--- src/rtl/instr_align_pkg.sv ---
// Shared types for the instruction-align stage: fetch bundle, aligned instruction,
// exception codes and the alignment buffer state.
package instr_align_pkg;

    localparam int EXCEPT_W = 4;
    localparam int XLEN     = 32;

    localparam logic [EXCEPT_W-1:0] EXCEPT_NONE         = 4'h0;
    localparam logic [EXCEPT_W-1:0] EXCEPT_ACCESS_FAULT = 4'h1;
    localparam logic [EXCEPT_W-1:0] EXCEPT_PAGE_FAULT   = 4'hC;

    typedef struct packed {
        logic                valid;
        logic [XLEN-1:0]     pc;
        logic [15:0]         data0;
        logic [15:0]         data1;
        logic [EXCEPT_W-1:0] except;
    } fetched_data_t;

    typedef struct packed {
        logic                valid;
        logic [XLEN-1:0]     pc;
        logic [XLEN-1:0]     instr;
        logic                is_rvc;
        logic [EXCEPT_W-1:0] except;
    } aligned_instr_t;

    typedef enum logic [1:0] {
        ST_EMPTY  = 2'd0,
        ST_HALF   = 2'd1,
        ST_PEND_C = 2'd2
    } align_state_t;

    function automatic aligned_instr_t mk_rvc(input logic [XLEN-1:0] pc, input logic [15:0] hw);
        aligned_instr_t r;
        r.valid  = 1'b1;
        r.pc     = pc;
        r.instr  = {16'h0000, hw};
        r.is_rvc = 1'b1;
        r.except = EXCEPT_NONE;
        return r;
    endfunction

    function automatic aligned_instr_t mk_full(input logic [XLEN-1:0] pc, input logic [XLEN-1:0] word);
        aligned_instr_t r;
        r.valid  = 1'b1;
        r.pc     = pc;
        r.instr  = word;
        r.is_rvc = 1'b0;
        r.except = EXCEPT_NONE;
        return r;
    endfunction

    function automatic aligned_instr_t mk_exc(input logic [XLEN-1:0] pc, input logic [EXCEPT_W-1:0] code);
        aligned_instr_t r;
        r.valid  = 1'b1;
        r.pc     = pc;
        r.instr  = '0;
        r.is_rvc = 1'b0;
        r.except = code;
        return r;
    endfunction

endpackage

--- src/rtl/instr_align_rvc_detect.sv ---
// Classifies one halfword as a compressed (RVC) instruction parcel; pure combinational.
module rvc_detect (
    input  logic [15:0] halfword,
    output logic        is_rvc
);

    assign is_rvc = (halfword[1:0] != 2'b11);

endmodule

--- src/rtl/instr_align.sv ---
// Aligns fetched halfword pairs into one 32-bit or RVC instruction per cycle; registered output, 1-cycle latency.
// Stalls IF while a buffered compressed instruction drains or decode stalls; flush drops the buffer.
module instr_align
    import instr_align_pkg::*;
(
    input  logic           i_clk,
    input  logic           i_rst,
    input  logic           i_flush,
    input  logic           i_stall,
    input  fetched_data_t  i_data,
    output logic           o_stall,
    output aligned_instr_t o_data
);

    align_state_t    state, state_nxt;
    logic [15:0]     held, held_nxt;
    logic [XLEN-1:0] held_pc, held_pc_nxt;
    aligned_instr_t  out_nxt;
    logic            d0_rvc, d1_rvc;
    logic [XLEN-1:0] pc_plus2;

    rvc_detect u_rvc_d0 (
        .halfword (i_data.data0),
        .is_rvc   (d0_rvc)
    );

    rvc_detect u_rvc_d1 (
        .halfword (i_data.data1),
        .is_rvc   (d1_rvc)
    );

    assign pc_plus2 = i_data.pc + 32'd2;

    // The PEND_C drain cycle never looks at i_data, so this stall has no path from it.
    assign o_stall = i_stall | (state == ST_PEND_C);

    always_comb begin
        state_nxt   = state;
        held_nxt    = held;
        held_pc_nxt = held_pc;
        out_nxt     = o_data;
        if (i_flush) begin
            state_nxt   = ST_EMPTY;
            held_nxt    = '0;
            held_pc_nxt = '0;
            out_nxt     = '0;
        end else if (!i_stall) begin
            out_nxt = '0;
            unique case (state)
                ST_EMPTY: begin
                    if (i_data.valid) begin
                        if (i_data.except != EXCEPT_NONE) begin
                            out_nxt = mk_exc(i_data.pc, i_data.except);
                        end else if (!i_data.pc[1]) begin
                            if (d0_rvc) begin
                                out_nxt     = mk_rvc(i_data.pc, i_data.data0);
                                held_nxt    = i_data.data1;
                                held_pc_nxt = pc_plus2;
                                state_nxt   = d1_rvc ? ST_PEND_C : ST_HALF;
                            end else begin
                                out_nxt = mk_full(i_data.pc, {i_data.data1, i_data.data0});
                            end
                        end else if (d1_rvc) begin
                            out_nxt = mk_rvc(i_data.pc, i_data.data1);
                        end else begin
                            // Odd-halfword entry: data0 belongs to the previous word.
                            held_nxt    = i_data.data1;
                            held_pc_nxt = i_data.pc;
                            state_nxt   = ST_HALF;
                        end
                    end
                end
                ST_HALF: begin
                    if (i_data.valid) begin
                        if (i_data.except != EXCEPT_NONE) begin
                            out_nxt   = mk_exc(held_pc, i_data.except);
                            state_nxt = ST_EMPTY;
                        end else begin
                            out_nxt     = mk_full(held_pc, {i_data.data0, held});
                            held_nxt    = i_data.data1;
                            held_pc_nxt = pc_plus2;
                            state_nxt   = d1_rvc ? ST_PEND_C : ST_HALF;
                        end
                    end
                end
                ST_PEND_C: begin
                    out_nxt   = mk_rvc(held_pc, held);
                    state_nxt = ST_EMPTY;
                end
                default: begin
                    state_nxt = ST_EMPTY;
                end
            endcase
        end
    end

    always_ff @(posedge i_clk or posedge i_rst) begin
        if (i_rst) begin
            state   <= ST_EMPTY;
            held    <= '0;
            held_pc <= '0;
            o_data  <= '0;
        end else begin
            state   <= state_nxt;
            held    <= held_nxt;
            held_pc <= held_pc_nxt;
            o_data  <= out_nxt;
        end
    end

endmodule

--- config.mk ---
export PLATFORM = asap7
export DESIGN_NAME = instr_align
export DESIGN_NICKNAME = d
export VERILOG_FILES = /design/src/rtl/instr_align_pkg.sv /design/src/rtl/instr_align_rvc_detect.sv /design/src/rtl/instr_align.sv
export SDC_FILE = /design/constraint.sdc
export NUM_CORES = 1
export LEC_CHECK = 0
export ABC_AREA = 0
export BUFFER_PORTS_ARGS = -buffer_cell BUFx2_ASAP7_75t_R
export CAP_MARGIN = 25
export CORE_MARGIN = 1
export CORE_UTILIZATION = 47
export CORNER = BC
export CTS_CLUSTER_DIAMETER = 40
export DETAILED_ROUTE_END_ITERATION = 6
export PLACE_DENSITY = 0.78
export SETUP_SLACK_MARGIN = 2.0
export SLEW_MARGIN = 20
export SYNTH_ARGS = -nofsm -noshare
export SYNTH_HDL_FRONTEND = slang
export SYNTH_SLANG_ARGS = --single-unit
--- constraint.sdc ---
# times in ps, capacitances in fF
create_clock -name i_clk -period 265 [get_ports i_clk]
set_input_delay 53 -clock i_clk [delete_from_list [all_inputs] [get_ports i_clk]]
set_output_delay 53 -clock i_clk [all_outputs]
set_load 5 [all_outputs]
==> flow_metrics.tcl, run 1 <==
set metrics [dict create \
    status "finished clean" \
    regArea_sq_um 45.49 \
    finish.utilization_pct 58.27 \
    num-fill-cells 1080 \
    start_kind "register" \
    critPathTopFamily "flip-flops" \
    layout_commonest_cell "BUFx2" \
    syn_avg_cell_area_sq_um 0.1537 \
    num_rows 53 \
    cp_num_buf_inv 3 \
    critPathCaptureType "output port" \
    worstSetupPathType "register to output port" \
    die_area_sq_um 272.3 \
    clockPowerShare_pct 33.2 \
    cts_setup_buffers 0 \
    ios 144 \
    finalCriticalPeriod_ps 256.4 \
    power_switching_uw 850.8 \
    switching_share_pct 38.11 \
    start_util_pct 47.73 \
    clockBufferDepth 2 \
    ys_seq_area_share_pct 46.02 \
    rrSetupSlack_ps 35 \
    cp_slowest_cell "DFFASRHQNx1" \
    vias 7433 \
    avgRoutedWirePerCell_um 2.152 \
    worst_clock_skew_ps 4.657 \
    cts_made_buffers 17 \
    ant_nets 0 \
    crit_fanout 10 \
    timing.fmax_ghz 3.901 \
    drc 0 \
    dr_wl_m3_mm 1.022 \
    finalHoldViolCount 0 \
    die_w_um 16.50 \
    grt_pass1_vias 6705 \
    cts_root_buf "BUFx4" \
    viasPerCell 7.294 \
    die_height_um 16.50 \
    combinationalPowerShare_pct 31.3 \
    rsz0062_at_grt "no" \
    ir_drop_v 0.005255 \
    worst_pin_slew_ps 109.9 \
    synth.distinct_cells 34 \
    final_cell_mix "BUFx2 (143), DFFASRHQNx1 (120), TIEHIx1 (120)" \
    track_usage_pct 9.853 \
    ys_ff_latch 120 \
    p_leak_uw 0.05451 \
    setup_tns_ps 0 \
    grt_max_degree 58 \
    holdWs_ps 2.832 \
    seq_power_share_pct 35.6 \
    wl_mm 2.193 \
    yosys_warnings 1 \
    power.density_nw_per_um2 18500 \
    grt_first_pass_wirelength_mm 3.380 \
    wl_m4_um 314 \
    io_buffer_count 143 \
    cts_tree "built" \
    slowest_delay_ps 63 \
    setup_violations 0 \
    maxSlewHeadroom_pct 65.65 \
    layout.nets 973 \
    multiInputGateArea_sq_um 43.33 \
    drv_slew 0 \
    core_area_sq_um 207.1 \
    internal-power_uw 1382 \
    worst-endpoint-required_ps 212 \
    h-tree-depth 4 \
    maxCapViolations 0 \
    fin_area_sq_um 120.7 \
    syn_inst 643 \
    insertedDiodeCount 0 \
    cts_resized 0 \
    drt_pre_antenna_iters 4 \
    drt_iter0_drc 121 \
    area_growth_pct 22.08 \
    hold_class "primary input to register" \
    crit_chain "INVx1 -> BUFx3 -> AO21x1 -> BUFx2" \
    fin_crit_sh_pct 96.75 \
    cts_hold_buf 0 \
    synth_area_sq_um 98.85 \
    arrival_ps 203 \
    path_clk_slew_ps 11 \
    numClockSinks 120 \
    drive_gt1_share_pct 34.06 \
    insertion_delay_ps 63 \
    gp_congestion 0.5677 \
    grt-ovfl-total 0 \
    hpwl_mm 1.594 \
    place_area_sq_um 115.6 \
    wirelength_m2_um 750 \
]
[sequential cells by signal, summed over array words and instances, names as in the netlist]
| name | flops |
|---|---|
| held | 16 |
| held_pc | 32 |
| o_data | 70 |
| state | 2 |
[cells by family after synthesis]
| kind of cell | count (synthesis) | share of synthesized area, % |
|---|---|---|
| and+or+nand+nor | 107 | 10.16 |
| buffers and inverters | 172 | 10.18 |
| other | 1 | 0.04425 |
| AOI/OAI and AO/OA | 215 | 29.06 |
| xor gates and xnor gates | 28 | 4.543 |
| DFF | 120 | 46.02 |
[cell type report]
| class | instances | area share (%) |
|---|---|---|
| clock buffers | 19 | 3.081 |
| clock inverters | 13 | 1.124 |
| inverters | 120 | 4.374 |
| multi-input cells | 350 | 35.91 |
| flip-flops and latches | 120 | 37.69 |
| well taps | 106 | 2.561 |
| tie cells | 120 | 4.349 |
| repair buffers | 171 | 10.91 |
[synth_stat cells]
library cell	n	share of area, %
OR4x1	3	0.31
AO221x2	1	0.16
DFFASRHQNx1	120	46
OAI21x1	14	1.7
AND2x2	27	2.4
BUFx3	3	0.27
BUFx6f	3	0.44
AND4x1	22	2.3
AOI22x1	1	0.15
AND5x1	6	0.71
INVx1	120	5.3
NOR3x1	1	0.16
OAI22x1	44	6.5
AOI21x1	19	2.2
OR3x1	3	0.27
AO21x1	9	0.80
AO32x1	38	4.5
OA21x2	21	2.2
BUFx2	42	3.1
AOI211x1	15	2.7
BUFx12f	4	1.1
AO31x2	2	0.47
NAND3x1	1	0.16
NAND2x1	15	1.3
AO221x1	2	0.29
OR2x2	2	0.18
OA211x2	2	0.24
AO222x2	21	3.7
OA31x2	1	0.22
AND3x1	22	1.9
NOR2x1	5	0.44
AO22x1	25	3.3
XNOR2x2	28	4.5
TIEHIx1	1	0.044
[power groups by stage]
stage                     Combinational [uW]  Sequential (uW)  Clock, uW
after detailed placement                 695              804          0
final                                    698              794        740
after floorplan                          586              791          0
after global routing                     728              801        766
after global placement                   689              803          0
after CTS                                696              794        744
[per-stage QoR]
stage                     cells  worst slack (ps)  total power [uW]
after CTS                  1019             9.146              2234
after floorplan             762             32.19              1376
after detailed placement    987             18.62              1499
final                      1019             8.625              2233
after global routing       1019             3.300              2295
after global placement      987             21.71              1491
[per-layer routing]
| layer | up-vias | share of wire, % | GRT usage (%) |
|---|---|---|---|
| M1 | 2706 | - | - |
| M2 | 4028 | 34 | 22.70 |
| M3 | 591 | 47 | 18.51 |
| M4 | 108 | 14 | 4.060 |
| M7 | - | 0 | 0 |
| M6 | 0 | 0 | 0 |
| M5 | 0 | 4.8 | 3.540 |
[final timing paths]
kind / startpoint / depth (start not counted) / to
worst max-delay path: state[1] / 4 / o_stall
worst min-delay path: i_data[0] / 2 / o_data[0]
worst max register to register: state[1] / 6 / held_pc[29]
worst min register to register: held_pc[8] / 1 / held_pc[8]
max in group asynchronous: i_rst / 3 / held_pc[27]
min in group asynchronous: i_rst / 2 / o_data[21]
Power figures use the tool's default switching activity.
==> run 2: changes to the inputs <==
Settings changed: CELL_PAD_IN_SITES_DETAIL_PLACEMENT set to 0, CELL_PAD_IN_SITES_GLOBAL_PLACEMENT set to 1, CORE_UTILIZATION 47 to 41, PLACE_DENSITY 0.78 to 0.83.
==> run 2 against run 1 <==
Power up 2.3%. Clock skew up 0.38 ps. Maximum frequency up 11%. Utilization down 7.0 points. Non-clock buffer count up 5. Worst hold slack worse by 0.89 ps. Cell area up 1.3%. Global-route usage down 0.64 points. Count of clock-buffer cells in the layout unchanged. Combinational power up 0.7%. Highest routed layer unchanged.
==> flow_metrics.tcl, run 2 (synthesis results as in run 1) <==
set metrics [dict create \
    area_growth_pct 23.72 \
    layout.nets 978 \
    cts_setup_buffers 0 \
    gp_congestion 0.5688 \
    start_util_pct 41.44 \
    drv_slew 0 \
    largest_registers "o_data: 70 flops, held_pc: 32 flops, held: 16 flops" \
    fin_crit_sh_pct 87.26 \
    status "finished clean" \
    drt_pre_antenna_iters 4 \
    core_area_sq_um 238.5 \
    critPathCaptureType "register" \
    crit_chain "INVx1 -> AND3x1 -> BUFx3 -> AOI22x1 -> OA21x2 -> AOI211x1" \
    worstHoldStart "i_data[17]" \
    drive_gt1_share_pct 34.42 \
    r2r_end "o_data[13]" \
    die_area_sq_um 307.2 \
    largest_register "o_data" \
    hpwl_mm 1.660 \
    cts_resized 0 \
    regArea_sq_um 45.49 \
    grt_max_degree 58 \
    insertion_delay_ps 64 \
    clockBufferDepth 2 \
    worst_clock_skew_ps 5.034 \
    worst-endpoint-required_ps 311 \
    rsz0062_at_grt "no" \
    insertedDiodeCount 0 \
    path_clk_slew_ps 13 \
    rrSetupSlack_ps 34 \
    crit_fanout 17 \
    maxCapViolations 0 \
    num_rows 57 \
    numClockSinks 120 \
    cp_num_buf_inv 2 \
    setup_tns_ps 0 \
    ir_drop_v 0.005686 \
    avgRoutedWirePerCell_um 2.237 \
    power.density_nw_per_um2 18680 \
    maxSlewHeadroom_pct 68.10 \
    grt_first_pass_wirelength_mm 3.585 \
    holdWs_ps 1.943 \
    largest_reg_flops 70 \
    cts_tree "built" \
    grt-ovfl-total 0 \
    h-tree-depth 4 \
    arrival_ps 277 \
    ant_nets 0 \
    p_leak_uw 0.05517 \
    timing.fmax_ghz 4.325 \
    vias 7456 \
    setup_violations 0 \
    finish.utilization_pct 51.27 \
    io_buffer_count 143 \
    cts_hold_buf 0 \
    ios 144 \
    num-fill-cells 1235 \
    whs_endpoint "held[13]" \
    slowest_delay_ps 44 \
    start_kind "register" \
    track_usage_pct 9.216 \
    reg2regPathDepth 6 \
    cts_made_buffers 17 \
    whs_path_depth 3 \
    final_cell_mix "BUFx2 (147), DFFASRHQNx1 (120), TIEHIx1 (120)" \
    worstSetupPathType "register to register" \
    finalHoldViolCount 0 \
    drc 0 \
    drt_iter0_drc 178 \
    die_height_um 17.53 \
    critPathTopFamily "compound AO/OA/AOI/OAI gates" \
    viasPerCell 7.225 \
    die_w_um 17.53 \
    multiInputGateArea_sq_um 43.33 \
    cts_root_buf "BUFx4" \
    finalCriticalPeriod_ps 231.2 \
    wl_mm 2.309 \
    crit-reg2reg-launch "state[0]" \
    cp_slowest_cell "AOI22x1" \
    layout_commonest_cell "BUFx2" \
    grt_pass1_vias 6841 \
    worst_pin_slew_ps 102.1 \
    hold_class "primary input to register" \
]
[run 2: per-stage QoR]
| step | cells | worst slack [ps] | total power (uW) | area [sq um] |
|---|---|---|---|---|
| 5_1_grt | 1032 | 27.43 | 2355 | 122.3 |
| 3_3_place_gp | 996 | 8.575 | 1496 | 116.0 |
| 3_5_place_dp | 996 | 6.899 | 1503 | 116.0 |
| 2_1_floorplan | 762 | 32.19 | 1376 | 104.1 |
| 4_1_cts | 1028 | 37.48 | 2288 | 122.0 |
| 6_report | 1032 | 33.76 | 2284 | 122.3 |
[run 2: power breakdown]
group / leakage, uW / switching, uW / internal, uW
Sequential: 0.0126 / 103 / 689
Combinational: 0.0379 / 428 / 276
Clock: 0.00469 / 345 / 444
[run 2: worst max path at each step]
| stage | from | to | slack [ps] | depth (start not counted) |
|---|---|---|---|---|
| 2_1_floorplan | i_stall | o_stall | 32 | 5 |
| 3_3_place_gp | i_flush | held[13] | 9 | 7 |
| 3_5_place_dp | i_flush | held_pc[12] | 7 | 7 |
| 4_1_cts | state[1] | o_stall | 37 | 3 |
| 5_1_grt | state[0] | o_data[11] | 27 | 6 |
| 6_report | state[0] | o_data[13] | 34 | 6 |
[run 2: layout make-up]
class	instances	area share, %
clock buffer	19	3.135
clock inverter	13	1.741
inverter	120	4.316
multi-input combinational	350	35.43
sequential	120	37.20
tap	114	2.718
tie	120	4.292
timing repair buffer	176	11.17
[run 2: metal layers]
metal,track usage (%),wire length (um),vias to the layer above
M2,21.80,874,4131
M5,3.054,98,0
M4,3.451,253,86
M6,0,0,0
M1,-,-,2716
M3,17.26,1083,523
M7,0,0,-
[run 2: worst reg2reg max path: stages, from the launching register on]
cell         delay [ps]
DFFASRHQNx1          43
INVx1                26
AND3x1               29
BUFx3                25
AOI22x1              45
OA21x2               35
AOI211x1             11
==> run 3: changes to the inputs <==
Settings changed: CELL_PAD_IN_SITES_DETAIL_PLACEMENT 0 to 2, CELL_PAD_IN_SITES_GLOBAL_PLACEMENT 1 to 2, CORE_UTILIZATION 41 to 35, HOLD_SLACK_MARGIN set to 10.0, PLACE_DENSITY 0.83 to 0.84.
==> run 3 against run 2 <==
Maximum frequency fell by 2.3%. Die area grew 15%. Cell count grew 2.8%. Critical endpoint is now o_stall. Largest power group unchanged. Sequential share of layout area fell by 0.27 points. Worst setup slack got worse by 5.5 ps. Power is 0.55% lower. Non-clock buffer count is 21 higher. Utilization shrank 6.6 points. Critical path depth fell by 3. Combinational power is 2% higher. Sequential power about the same.
==> flow_metrics.tcl, run 3 (synthesis results as in run 1) <==
set metrics [dict create \
    setup_tns_ps 0 \
    pre_cts_slack_ps 13.75 \
    grt_first_pass_wirelength_mm 4.001 \
    die_height_um 18.81 \
    status "finished clean" \
    worst_clock_skew_ps 3.268 \
    fin_crit_sh_pct 89.34 \
    ant_nets 0 \
    grt_pass1_vias 7383 \
    layout_commonest_cell "BUFx2" \
    finalCriticalPeriod_ps 236.7 \
    numClockSinks 120 \
    whs_endpoint "o_data[49]" \
    r2r_end "held_pc[11]" \
    largest_register "o_data" \
    rrSetupSlack_ps 37 \
    timing.final.ws_setup_ps 28.25 \
    holdWs_ps 12.77 \
    track_usage_pct 9.060 \
    power.density_nw_per_um2 18440 \
    insertedDiodeCount 0 \
    largest_reg_flops 70 \
    worstSetupPathType "register to output port" \
    vias 7615 \
    path_clk_slew_ps 12 \
    crit_fanout 7 \
    cts_root_buf "BUFx4" \
    wl_mm 2.611 \
    largest_registers "o_data: 70 flops, held_pc: 32 flops, held: 16 flops" \
    gp_congestion 0.5451 \
    p_leak_uw 0.05581 \
    layout.nets 999 \
    ir_drop_v 0.006134 \
    insertion_delay_ps 62 \
    arrival_ps 184 \
    setup_violations 0 \
    drive_gt1_share_pct 35.89 \
    drt_iter0_drc 139 \
    h-tree-depth 4 \
    core_area_sq_um 275.7 \
    cts_made_buffers 17 \
    maxSlewHeadroom_pct 52.19 \
    num_rows 61 \
    worstHoldStart "i_data[48]" \
    clockBufferDepth 2 \
    start_kind "register" \
    die_area_sq_um 353.6 \
    maxCapViolations 0 \
    start_util_pct 35.85 \
    critPathCaptureType "output port" \
    worst-endpoint-required_ps 212 \
    rsz0062_at_grt "no" \
    worst_pin_slew_ps 153.0 \
    reg2regPathDepth 7 \
    area_growth_pct 24.63 \
    final_cell_mix "BUFx2 (171), DFFASRHQNx1 (120), TIEHIx1 (120)" \
    cts_setup_buffers 0 \
    grt-ovfl-total 0 \
    slowest_delay_ps 50 \
    cp_slowest_cell "DFFASRHQNx1" \
    drt_pre_antenna_iters 3 \
    finish.utilization_pct 44.69 \
    fin_area_sq_um 123.2 \
    viasPerCell 7.177 \
    hpwl_mm 1.847 \
    io_buffer_count 143 \
    die_w_um 18.81 \
    grt_max_degree 62 \
    place_area_sq_um 116.0 \
    whs_path_depth 2 \
    timing.fmax_ghz 4.224 \
    crit-reg2reg-launch "state[0]" \
    avgRoutedWirePerCell_um 2.461 \
    finalHoldViolCount 0 \
    drv_slew 0 \
    hold_class "primary input to register" \
    crit_chain "INVx1 -> AO21x1 -> BUFx2" \
    drc 0 \
    ios 144 \
    cts_tree "built" \
]
## run 3: report_power, final
group | internal, uW | switching [uW]
logic | 278 | 436
registers | 689 | 102
clock network | 440 | 326
## run 3: worst max path at each step
stage | startpoint | to | slack [ps]
after global placement | i_flush | o_data[25] | 15
final | state[1] | o_stall | 28
after CTS | state[1] | o_stall | 27
after detailed placement | i_flush | o_data[26] | 14
after floorplan | i_stall | o_stall | 32
after global routing | state[1] | o_stall | 21
## run 3: routing by layer
metal,share of wire (%),track usage [%],routed length [um]
M3,50,18.84,1303
M2,39,20.30,1010
M5,2.8,2.202,73
M6,0,0,0
M4,8.5,2.950,223
M7,0,0,0
## run 3: repair_timing
item | in CTS | in global routing
hold buffers | 22 | 5
resized for setup | 0 | 0
hold endpoints to repair | 26 | 10
## run 3: cell type report
cell class	instances	area (sq um)
Fill cell	1742	152.5
Sequential cell	120	45.49
Multi-Input combinational cell	350	43.33
Timing Repair Buffer	197	15.10
Inverter	120	5.278
Tie cell	120	5.249
Clock buffer	20	3.907
Tap cell	122	3.558
Clock inverter	12	1.283
## run 3: critical path: cells and delay by family, from the launching register on
kind | cells | cell delay, ps
buffers and inverters | 2 | 50
AO/OA/AOI/OAI | 1 | 19
flip-flops | 1 | 50
## run 3: metrics by stage
stage	total power, uW	std cells
after global routing	2346	1061
after CTS	2278	1056
after global placement	1497	1002
final	2272	1061
after floorplan	1376	762
after detailed placement	1508	1002
